--- src/rtl/systolic_pkg.sv ---
// Shared types and helpers for the NxN output-stationary systolic matrix multiplier.
package systolic_pkg;

    typedef enum logic [1:0] {
        StIdle,
        StFeed,
        StFlush,
        StDrain
    } state_e;

    localparam int unsigned MinN = 2;
    localparam int unsigned MaxN = 8;

    // Index width that never collapses to zero bits.
    function automatic int unsigned clog2(int unsigned value);
        return (value <= 2) ? 1 : $clog2(value);
    endfunction

    function automatic bit n_is_legal(int unsigned n);
        return (n >= MinN) && (n <= MaxN);
    endfunction

endpackage

--- src/rtl/systolic_matmul_nxn_if.sv ---
// Operand stream, result stream and job control of the systolic multiplier.
interface systolic_matmul_nxn_if
    import systolic_pkg::*;
#(
    parameter int unsigned N      = 2,
    parameter int unsigned DATA_W = 16,
    parameter int unsigned ACC_W  = 32
) ();

    localparam int unsigned IDX_W = clog2(N);

    logic                  start;
    logic                  acc_mode;
    logic                  in_valid;
    logic                  in_ready;
    logic [N*DATA_W-1:0]   a_col;
    logic [N*DATA_W-1:0]   b_row;
    logic                  c_valid;
    logic                  c_ready;
    logic [N*ACC_W-1:0]    c_row;
    logic [IDX_W-1:0]      c_row_idx;
    logic                  busy;
    logic                  done;

    modport master (
        output start, acc_mode, in_valid, a_col, b_row, c_ready,
        input  in_ready, c_valid, c_row, c_row_idx, busy, done
    );

    modport slave (
        input  start, acc_mode, in_valid, a_col, b_row, c_ready,
        output in_ready, c_valid, c_row, c_row_idx, busy, done
    );

endinterface

--- src/rtl/systolic_pe.sv ---
// Output-stationary processing element: accumulates a*b per step, forwards a right and b down.
module systolic_pe #(
    parameter int unsigned DATA_W = 16,
    parameter int unsigned ACC_W  = 32,
    parameter bit          SIGNED = 1'b0
) (
    input  logic              clk,
    input  logic              reset,
    input  logic              en,
    input  logic              clr,
    input  logic [DATA_W-1:0] a_in,
    input  logic [DATA_W-1:0] b_in,
    output logic [DATA_W-1:0] a_out,
    output logic [DATA_W-1:0] b_out,
    output logic [ACC_W-1:0]  acc
);

    logic [2*DATA_W-1:0] a_ext;
    logic [2*DATA_W-1:0] b_ext;
    logic [2*DATA_W-1:0] prod;
    logic [ACC_W-1:0]    prod_ext;

    // Low 2*DATA_W bits of the extended-operand product are exact for both signednesses.
    always_comb begin
        if (SIGNED) begin
            a_ext = {{DATA_W{a_in[DATA_W-1]}}, a_in};
            b_ext = {{DATA_W{b_in[DATA_W-1]}}, b_in};
        end else begin
            a_ext = {{DATA_W{1'b0}}, a_in};
            b_ext = {{DATA_W{1'b0}}, b_in};
        end
        prod = a_ext * b_ext;
        if (SIGNED) begin
            prod_ext = ACC_W'($signed(prod));
        end else begin
            prod_ext = ACC_W'(prod);
        end
    end

    always_ff @(posedge clk) begin
        if (reset) begin
            a_out <= '0;
            b_out <= '0;
            acc   <= '0;
        end else begin
            if (clr) begin
                acc <= '0;
            end else if (en) begin
                acc <= acc + prod_ext;
            end
            if (en) begin
                a_out <= a_in;
                b_out <= b_in;
            end
        end
    end

endmodule

--- src/rtl/systolic_matmul_nxn.sv ---
// NxN output-stationary systolic multiplier: skewed operand feed, PE grid, flush and row drain.
module systolic_matmul_nxn
    import systolic_pkg::*;
#(
    parameter int unsigned N      = 2,
    parameter int unsigned DATA_W = 16,
    parameter int unsigned ACC_W  = 32,
    parameter bit          SIGNED = 1'b0
) (
    input logic                 clk,
    input logic                 reset,
    systolic_matmul_nxn_if.slave bus
);

    localparam int unsigned IDX_W  = clog2(N);
    localparam int unsigned CNT_W  = clog2(2 * N);
    localparam bit          NLegal = n_is_legal(N);

    state_e             state_q, state_d;
    logic [IDX_W-1:0]   beat_q, beat_d;
    logic [IDX_W-1:0]   row_q, row_d;
    logic [IDX_W-1:0]   c_idx_q, c_idx_d;
    logic [IDX_W-1:0]   row_sel;
    logic [CNT_W-1:0]   flush_q, flush_d;
    logic               c_valid_q, c_valid_d;
    logic [N*ACC_W-1:0] c_row_q, c_row_d;
    logic [N*ACC_W-1:0] row_data;
    logic               fire;
    logic               advance;
    logic               clr;
    logic               done_pulse;

    logic [DATA_W-1:0] a_inj  [N];
    logic [DATA_W-1:0] b_inj  [N];
    logic [DATA_W-1:0] a_pipe [N][N+1];
    logic [DATA_W-1:0] b_pipe [N+1][N];
    logic [ACC_W-1:0]  acc    [N][N];

    n_legal_a: assert property (@(posedge clk) NLegal);

    for (genvar i = 0; i < N; i++) begin : g_edge
        assign a_inj[i] = fire ? bus.a_col[i*DATA_W +: DATA_W] : '0;
        assign b_inj[i] = fire ? bus.b_row[i*DATA_W +: DATA_W] : '0;

        if (i == 0) begin : g_direct
            assign a_pipe[i][0] = a_inj[i];
            assign b_pipe[0][i] = b_inj[i];
        end else begin : g_delay
            // Row/column i enters the grid i steps late so matching k terms meet in each PE.
            logic [DATA_W-1:0] a_sr [i];
            logic [DATA_W-1:0] b_sr [i];

            always_ff @(posedge clk) begin
                if (reset) begin
                    for (int k = 0; k < i; k++) begin
                        a_sr[k] <= '0;
                        b_sr[k] <= '0;
                    end
                end else if (advance) begin
                    a_sr[0] <= a_inj[i];
                    b_sr[0] <= b_inj[i];
                    for (int k = 1; k < i; k++) begin
                        a_sr[k] <= a_sr[k-1];
                        b_sr[k] <= b_sr[k-1];
                    end
                end
            end

            assign a_pipe[i][0] = a_sr[i-1];
            assign b_pipe[0][i] = b_sr[i-1];
        end

        logic unused_a_edge;
        logic unused_b_edge;
        assign unused_a_edge = ^a_pipe[i][N];
        assign unused_b_edge = ^b_pipe[N][i];

        assign row_data[i*ACC_W +: ACC_W] = acc[row_sel][i];
    end

    for (genvar i = 0; i < N; i++) begin : g_row
        for (genvar j = 0; j < N; j++) begin : g_col
            systolic_pe #(
                .DATA_W (DATA_W),
                .ACC_W  (ACC_W),
                .SIGNED (SIGNED)
            ) u_pe (
                .clk   (clk),
                .reset (reset),
                .en    (advance),
                .clr   (clr),
                .a_in  (a_pipe[i][j]),
                .b_in  (b_pipe[i][j]),
                .a_out (a_pipe[i][j+1]),
                .b_out (b_pipe[i+1][j]),
                .acc   (acc[i][j])
            );
        end
    end

    // Row to load into the output register: the next row once the current one is taken.
    assign row_sel = (state_q == StDrain && c_valid_q) ? row_q + 1'b1 : row_q;

    always_comb begin
        state_d    = state_q;
        beat_d     = beat_q;
        flush_d    = flush_q;
        row_d      = row_q;
        c_valid_d  = c_valid_q;
        c_row_d    = c_row_q;
        c_idx_d    = c_idx_q;
        fire       = 1'b0;
        advance    = 1'b0;
        clr        = 1'b0;
        done_pulse = 1'b0;
        unique case (state_q)
            StIdle: begin
                if (bus.start) begin
                    clr     = !bus.acc_mode;
                    beat_d  = '0;
                    state_d = StFeed;
                end
            end
            StFeed: begin
                if (bus.in_valid) begin
                    fire    = 1'b1;
                    advance = 1'b1;
                    if (beat_q == IDX_W'(N - 1)) begin
                        flush_d = '0;
                        state_d = StFlush;
                    end else begin
                        beat_d = beat_q + 1'b1;
                    end
                end
            end
            StFlush: begin
                advance = 1'b1;
                if (flush_q == CNT_W'(2 * N - 3)) begin
                    row_d   = '0;
                    state_d = StDrain;
                end else begin
                    flush_d = flush_q + 1'b1;
                end
            end
            StDrain: begin
                if (!c_valid_q) begin
                    c_valid_d = 1'b1;
                    c_row_d   = row_data;
                    c_idx_d   = row_q;
                end else if (bus.c_ready) begin
                    if (row_q == IDX_W'(N - 1)) begin
                        c_valid_d  = 1'b0;
                        done_pulse = 1'b1;
                        state_d    = StIdle;
                    end else begin
                        row_d   = row_sel;
                        c_row_d = row_data;
                        c_idx_d = row_sel;
                    end
                end
            end
            default: state_d = StIdle;
        endcase
    end

    always_ff @(posedge clk) begin
        if (reset) begin
            state_q   <= StIdle;
            beat_q    <= '0;
            flush_q   <= '0;
            row_q     <= '0;
            c_valid_q <= 1'b0;
            c_row_q   <= '0;
            c_idx_q   <= '0;
        end else begin
            state_q   <= state_d;
            beat_q    <= beat_d;
            flush_q   <= flush_d;
            row_q     <= row_d;
            c_valid_q <= c_valid_d;
            c_row_q   <= c_row_d;
            c_idx_q   <= c_idx_d;
        end
    end

    assign bus.in_ready  = (state_q == StFeed);
    assign bus.busy      = (state_q != StIdle);
    assign bus.c_valid   = c_valid_q;
    assign bus.c_row     = c_row_q;
    assign bus.c_row_idx = c_idx_q;
    assign bus.done      = done_pulse;

endmodule

--- src/flat_wrapper.sv ---
// flat-port wrapper written by rule: the top's interface ports become plain ports
module systolic_matmul_nxn_flat import systolic_pkg::*;
#(
    parameter int unsigned N      = 2,
    parameter int unsigned DATA_W = 16,
    parameter int unsigned ACC_W  = 32,
    parameter bit          SIGNED = 1'b0
)
  (clk, reset, bus_start, bus_acc_mode, bus_in_valid, bus_a_col, bus_b_row, bus_c_ready, bus_in_ready, bus_c_valid, bus_c_row, bus_c_row_idx, bus_busy, bus_done);
  systolic_matmul_nxn_if #(.N(N), .DATA_W(DATA_W), .ACC_W(ACC_W)) bus_i ();
  input logic clk;
  input logic reset;
  input wire logic [$bits(bus_i.start)-1:0] bus_start;
  input wire logic [$bits(bus_i.acc_mode)-1:0] bus_acc_mode;
  input wire logic [$bits(bus_i.in_valid)-1:0] bus_in_valid;
  input wire logic [$bits(bus_i.a_col)-1:0] bus_a_col;
  input wire logic [$bits(bus_i.b_row)-1:0] bus_b_row;
  input wire logic [$bits(bus_i.c_ready)-1:0] bus_c_ready;
  output wire logic [$bits(bus_i.in_ready)-1:0] bus_in_ready;
  output wire logic [$bits(bus_i.c_valid)-1:0] bus_c_valid;
  output wire logic [$bits(bus_i.c_row)-1:0] bus_c_row;
  output wire logic [$bits(bus_i.c_row_idx)-1:0] bus_c_row_idx;
  output wire logic [$bits(bus_i.busy)-1:0] bus_busy;
  output wire logic [$bits(bus_i.done)-1:0] bus_done;
  assign bus_i.start = bus_start;
  assign bus_i.acc_mode = bus_acc_mode;
  assign bus_i.in_valid = bus_in_valid;
  assign bus_i.a_col = bus_a_col;
  assign bus_i.b_row = bus_b_row;
  assign bus_i.c_ready = bus_c_ready;
  assign bus_in_ready = bus_i.in_ready;
  assign bus_c_valid = bus_i.c_valid;
  assign bus_c_row = bus_i.c_row;
  assign bus_c_row_idx = bus_i.c_row_idx;
  assign bus_busy = bus_i.busy;
  assign bus_done = bus_i.done;
  systolic_matmul_nxn #(.N(N), .DATA_W(DATA_W), .ACC_W(ACC_W), .SIGNED(SIGNED)) u_core (.clk(clk), .reset(reset), .bus(bus_i));
endmodule
--- config.mk ---
export PLATFORM = asap7
export DESIGN_NAME = systolic_matmul_nxn_flat
export DESIGN_NICKNAME = d
export VERILOG_FILES = /design/src/rtl/systolic_pkg.sv /design/src/rtl/systolic_matmul_nxn_if.sv /design/src/rtl/systolic_pe.sv /design/src/rtl/systolic_matmul_nxn.sv /design/src/flat_wrapper.sv
export SDC_FILE = /design/constraint.sdc
export NUM_CORES = 2
export LEC_CHECK = 0
export ABC_AREA = 1
export BUFFER_PORTS_ARGS = -buffer_cell BUFx2_ASAP7_75t_R
export CORE_MARGIN = 2.5
export CORE_UTILIZATION = 30
export CORNER = TC
export DETAILED_ROUTE_END_ITERATION = 16
export PLACE_DENSITY = 0.58
export SYNTH_ARGS = -nofsm -noshare
export SYNTH_HDL_FRONTEND = slang
export SYNTH_SLANG_ARGS = --single-unit
export TNS_END_PERCENT = 100
--- constraint.sdc ---
# times in ps, capacitances in fF
create_clock -name clk -period 1040 [get_ports clk]
set_input_delay 208 -clock clk [delete_from_list [all_inputs] [get_ports clk]]
set_output_delay 208 -clock clk [all_outputs]
set_load 0.5 [all_outputs]
======== Word-level counts from Yosys, hierarchy flattened ========
Memories as Yosys holds them, arrays and structs flattened.
Cells that the tools add are included.
cells by class
  multiplexer cells ....................... 56
  equal/unequal tests ..................... 14
  add/sub/neg operators ................... 7
  magnitude comparators ................... 1
  reduce and logical (&&, ||, !) cells .... 15
  bitwise gates (word level) .............. 1
  multiply operators ...................... 4
operator list
  operator               number
  $mux W64               6
  $add A32 B32 Y32       4
  $mul A16 B16 Y32       4
  $mux W16               6
  $reduce_or A16 Y1      2
  $mux W1                29
  $mux W2                10
  $ne A2 B2 Y1 const B   6
  $ne A2 B1 Y1 const B   4
  $pmux W2 S4            1
  $reduce_and A4 Y1      2
  $reduce_bool A2 Y1     4
  $reduce_and A7 Y1      1
  $pmux W1 S2            3
  $reduce_and A3 Y1      2
  $eq A2 B1 Y1 const B   2
  $eq A2 B2 Y1 const B   2
  $pmux W2 S2            1
  $add A1 B1 Y1 const B  2
  $add A2 B1 Y2 const B  1
  $ge A2 B2 Y1 const B   1
  $logic_not A2 Y1       1
  $not A1 Y2             1
  $reduce_or A2 Y1       1
  other kinds (2)        2
storage, ports and cells
  memories kept ........................... 2
  logic and storage cells ................. 115
  flip-flop bits (word level) ............. 264
  memory bits (writable) .................. 32
  output and inout bits ................... 69
memory list
  name                           depth  width  read ports  clocked after memory_dff  wr ports  RTL line                   RTL
  u_core.g_edge[1].g_delay.a_sr  1      16     1           0                         1         systolic_matmul_nxn.sv:50  logic [DATA_W-1:0] a_sr [i];
  u_core.g_edge[1].g_delay.b_sr  1      16     1           0                         1         systolic_matmul_nxn.sv:51  logic [DATA_W-1:0] b_sr [i];

======== Longest topological paths before layout ========
  depth in word-level cells ............... 10
  depth in mapped cells ................... 31
  depth with buffers taken out ............ 25

======== Cells and area by module ========
From an unflattened synthesis, not the netlist that was laid out.
second synthesis, totals
  cell total of the unflattened synthesis .. 6857
  area total of the unflattened synthesis .. 767.550 sq um
modules (own cells, without submodules)
  module                                           instances  cells an instance  area an instance (sq um)
  systolic_pe (u_core.g_row[0].g_col[0].u_pe ...)  3          1535               168.793
  systolic_pe (u_core.g_row[1].g_col[1].u_pe)      1          1544               170.149
  systolic_matmul_nxn                              1          708                91.023

======== Worst setup path after synthesis ========
No wires, ideal clock.
  path type ............................... input to register
  from .................................... input bus_in_valid
  to ...................................... register u_core.g_row[0].g_col[0].u_pe.acc[24]
  cell stages on the path ................. 28
  setup time .............................. 20.6 ps
  path slack .............................. -62.2 ps
  arrival time ............................ 1081.5 ps
  buffers on the path ..................... 5
  cell sequence ........................... INVx2 NOR3x2 BUFx12f BUFx2 BUFx2 BUFx2 BUFx2 AND3x1 FAx1 INVx1 FAx1 INVx1 NAND2x2 FAx1 XOR2x2 FAx1 INVx1 NAND2x1 AOI21x1 OAI21x1 NAND2x1 AOI21x1 OAI21x1 AOI21x1 OAI21x1 AND2x2 OAI21x1 AOI21x1
between the ends
  longest elaborated chain between the ends .. 5
  elaborated cells on any way between the ends .. 7
RTL lines
  what                                RTL line                                              RTL
  start: declaration                  flat_wrapper.sv:15                                    input wire logic [$bits(bus_i.in_valid)-1:0] bus_in_valid;
  $mux W1 *                           systolic_matmul_nxn.sv:125                            if (bus.in_valid) begin
  $mux W1                             systolic_matmul_nxn.sv:116                            unique case (state_q)
  $mux W16, on equally long branches  systolic_matmul_nxn.sv:42, systolic_matmul_nxn.sv:43
  $mul A16 B16 Y32                    systolic_pe.sv:32                                     prod = a_ext * b_ext;
  $add A32 B32 Y32                    systolic_pe.sv:49                                     acc <= acc + prod_ext;
  end signal: assignment              systolic_pe.sv:49
  end: declaration                    systolic_pe.sv:15                                     output logic [ACC_W-1:0] acc
Mark *: on every way between the ends. The rest lies on a longest branch, timed or not.
A chain may end at the register's enable or synchronous reset.

======== Final worst setup path ========
  from .................................... input bus_in_valid
  to ...................................... register u_core.g_row[0].g_col[0].u_pe.acc[30]
The elaborated chain is that of the path after synthesis.

==> impl_metrics.py <==
metrics = {
    "critical_path": {
        "start_kind": "primary input",
        "cp-end-kind": "register",
        "cp_max_fo": 67,
        "crit_arrival_ps": 1067,
        "crit_type": "in -> reg",
        "worst_ep_required_time_ps": 1108,
    },
    "synth": {
        "yosys.area_share.xor_xnor": 0.113,
        "yosys_register_bits": 296,
        "synth-async-reset-ratio": 0,
        "yosysWarnings": 1,
        "synth-adder-area-share": 0.257,
        "avgSynthCellArea_sq_um": 0.111,
        "synth_comb_area_leader": "adder cells",
        "syn_inst": 6258,
        "ys.flop_type": "DFFHQNx1",
        "synthSimpleGateAreaFrac": 0.223,
        "syn_area_sq_um": 696,
        "postSynthNetCount": 7196,
        "ys_seq_area_frac": 0.124,
        "synth_compound_gate_area_share": 0.149,
        "synth_cell_types": 41,
    },
    "timing": {
        "period_minus_slack_ps": 999,
        "post-route-period-util": 0.960,
        "final_max_slew_viol_count": 0,
        "max_freq_ghz": 1.00,
        "slew_headroom": 0.259,
        "skew_ps": 9.74,
        "setup_viol": 0,
        "finalHoldViolCount": 0,
        "worst_pin_slew_ps": 237,
        "finalSetupTns_ps": 0,
        "postLayoutSetupSlackWorst_ps": 41.3,
        "grt_setup_unrepaired": "no",
    },
    "final_layout": {
        "most-common-layout-cells": "1487 x INVx1, 925 x NOR2x1, 868 x FAx1",
        "drive_above_1_share": 0.216,
        "mostFrequentLayoutCell": "INVx1",
        "num-nets-final": 7128,
        "utilization": 0.311,
        "antenna_cells": 0,
        "syn2layout_area_growth_pct": 2.72,
        "design_area_sq_um": 715,
    },
    "global_routing": {
        "grtUsageTotal": 0.0724,
        "grt-ovfl-total": 0,
        "grt_max_degree": 94,
        "grt_pass1_vias": 46700,
        "grt_pass1_wl_microns": 26300,
    },
    "placed_design": {
        "place_ws_ps": -28.4,
        "gp_congestion": 0.591,
        "io_buffer_count": 138,
        "dpl.hpwl_microns": 14100,
        "place_area_sq_um": 705,
    },
    "power_and_ir_drop": {
        "fin_total_pwr_uw": 3260,
        "irDropWorstVdd_v": 0.00233,
        "p_leak_uw": 0.680,
        "p_per_area_nw_per_um2": 4560,
    },
    "clock_tree": {
        "postCtsResizedCells": 0,
        "insertion_delay_ps": 86,
        "hold_buffers": 0,
        "cts.sinks": 296,
        "cts_buffers": 18,
        "cts_root_buffer": "BUFx16f",
        "cts.htree.levels": 1,
        "clkTransAtPathRegs_ps": 19,
        "cts_tree": "done",
        "post-cts-setup-buffers": 0,
        "clock_path_buffers": 3,
    },
    "route": {
        "antenna_left": 0,
        "vias": 48200,
        "drc": 0,
        "first_pass_iters": 4,
        "first_iter_violations": 969,
        "drt-total-wl_microns": 17000,
        "drt-vias-per-instance": 7.25,
        "wire_per_inst_microns": 2.56,
    },
    "status": {
        "status": "completed",
    },
    "floorplanning": {
        "die_x_microns": 53.2,
        "initial_utilization": 0.303,
        "ios": 139,
        "core_sq_um": 2300,
        "die_area_sq_um": 2830,
        "std_cell_rows": 177,
        "fp.dieH_microns": 53.2,
    },
    "hold_path": {
        "hold_path_class": "reg -> reg",
    },
    "job": {
        "max-cap-violations": 0,
    },
}
==> report_power, final <==
group,internal (uW),switching (uW)
combinational,950,1240
clock,213,141
sequential,509,201
==> layout make-up <==
class                      count  area [sq um]
fill                       10700          1580
multi-input combinational   4104           517
sequential                   296          86.3
inverter                    1497          65.8
timing repair buffer         273          22.5
tap                          443          12.9
clock buffer                  25          9.67
clock inverter                 6         0.612
==> routing by layer <==
| metal | track usage | vias up | wire [microns] |
|---|---|---|---|
| M1 | - | 16600 | - |
| M2 | 0.173 | 28700 | 6390 |
| M3 | 0.152 | 2758 | 8690 |
| M4 | 0.0175 | 141 | 1730 |
| M5 | 0.00674 | 0 | 220 |
| M6 | 0 | 0 | 0 |
| M7 | 0 | - | 0 |
==> Yosys cell counts, types with 3 or more instances <==
| library cell | number | area (sq um) |
|---|---|---|
| AND2x2 | 275 | 24.1 |
| AND3x1 | 270 | 23.6 |
| AO21x1 | 313 | 27.4 |
| AO221x1 | 19 | 2.77 |
| AO22x1 | 8 | 1.05 |
| AO32x1 | 80 | 9.33 |
| AOI21x1 | 267 | 31.1 |
| BUFx12f | 3 | 0.787 |
| BUFx2 | 342 | 24.9 |
| BUFx3 | 15 | 1.31 |
| DFFHQNx1 | 296 | 86.3 |
| FAx1 | 868 | 177 |
| INVx1 | 1491 | 65.2 |
| INVx2 | 4 | 0.233 |
| MAJx2 | 11 | 1.44 |
| NAND2x1 | 203 | 17.8 |
| NAND2x2 | 6 | 0.875 |
| NAND3x1 | 6 | 0.962 |
| NAND3x2 | 3 | 0.875 |
| NOR2x1 | 925 | 80.9 |
| NOR3x2 | 3 | 0.875 |
| OA211x2 | 12 | 1.40 |
| OA21x2 | 192 | 19.6 |
| OAI21x1 | 86 | 10.0 |
| OR2x2 | 33 | 2.89 |
| OR3x1 | 19 | 1.66 |
| OR4x1 | 3 | 0.306 |
| XNOR2x1 | 4 | 0.700 |
| XNOR2x2 | 70 | 11.2 |
| XOR2x1 | 3 | 0.525 |
| XOR2x2 | 414 | 66.4 |
==> final timing paths <==
check,endpoint,startpoint,cells after the start,slack [ps]
max,u_core.g_row[0].g_col[0].u_pe.acc[30]$_SDFFE_PP0P_,bus_in_valid,23,41
min,u_core.bus.c_row[32]$_SDFFE_PP0P_,u_core.bus.c_row[32]$_SDFFE_PP0P_,2,66
max reg2reg,u_core.g_row[0].g_col[0].u_pe.acc[30]$_SDFFE_PP0P_,u_core.state_q[1]$_SDFFE_PP0P_,22,68
min reg2reg,u_core.bus.c_row[32]$_SDFFE_PP0P_,u_core.bus.c_row[32]$_SDFFE_PP0P_,2,66
==> through the flow <==
step	std cells	hold slack, ps
6_report	6644	66.3
5_1_grt	6644	68.7
4_1_cts	6644	66.4
3_5_place_dp	6613	65.6
3_3_place_gp	6613	64.9
2_1_floorplan	6258	63.2
==> flip-flops by register name (all words and copies together), names as in the netlist <==
name	count
u_core.g_row.g_col.u_pe.acc	128
u_core.bus.c_row	64
u_core.g_row.g_col.u_pe.a_out	32
u_core.g_row.g_col.u_pe.b_out	32
u_core.g_edge.g_delay.a_sr	16
u_core.g_edge.g_delay.b_sr	16
u_core.flush_q	2
u_core.state_q	2
u_core.beat_q	1
u_core.bus.c_row_idx	1
u_core.bus.c_valid	1
u_core.row_q	1
==> kinds of logic after synthesis <==
| family | Yosys count |
|---|---|
| AOI/OAI and AO/OA | 984 |
| and+or+nand+nor | 1750 |
| DFF | 296 |
| xor gates and xnor gates | 491 |
| buffers and inverters | 1858 |
| adders and majority gates | 879 |
==> critical path, cell delays in order <==
cell and delay, ps:
BUFx2 18, INVx3 10, NOR3x2 21, BUFx10 41, BUFx3 62, AND3x1 44, FAx1 45, INVx1 20
FAx1 45, INVx1 21, FAx1 46, INVx1 21, FAx1 68, FAx1 79, FAx1 80, XOR2x2 48
AND2x2 29, AOI21x1 25, NOR2x1 16, OR3x1 38, AOI21x1 17, AOI21x1 12, AOI21x1 14
(Power assumes the default switching activity.)
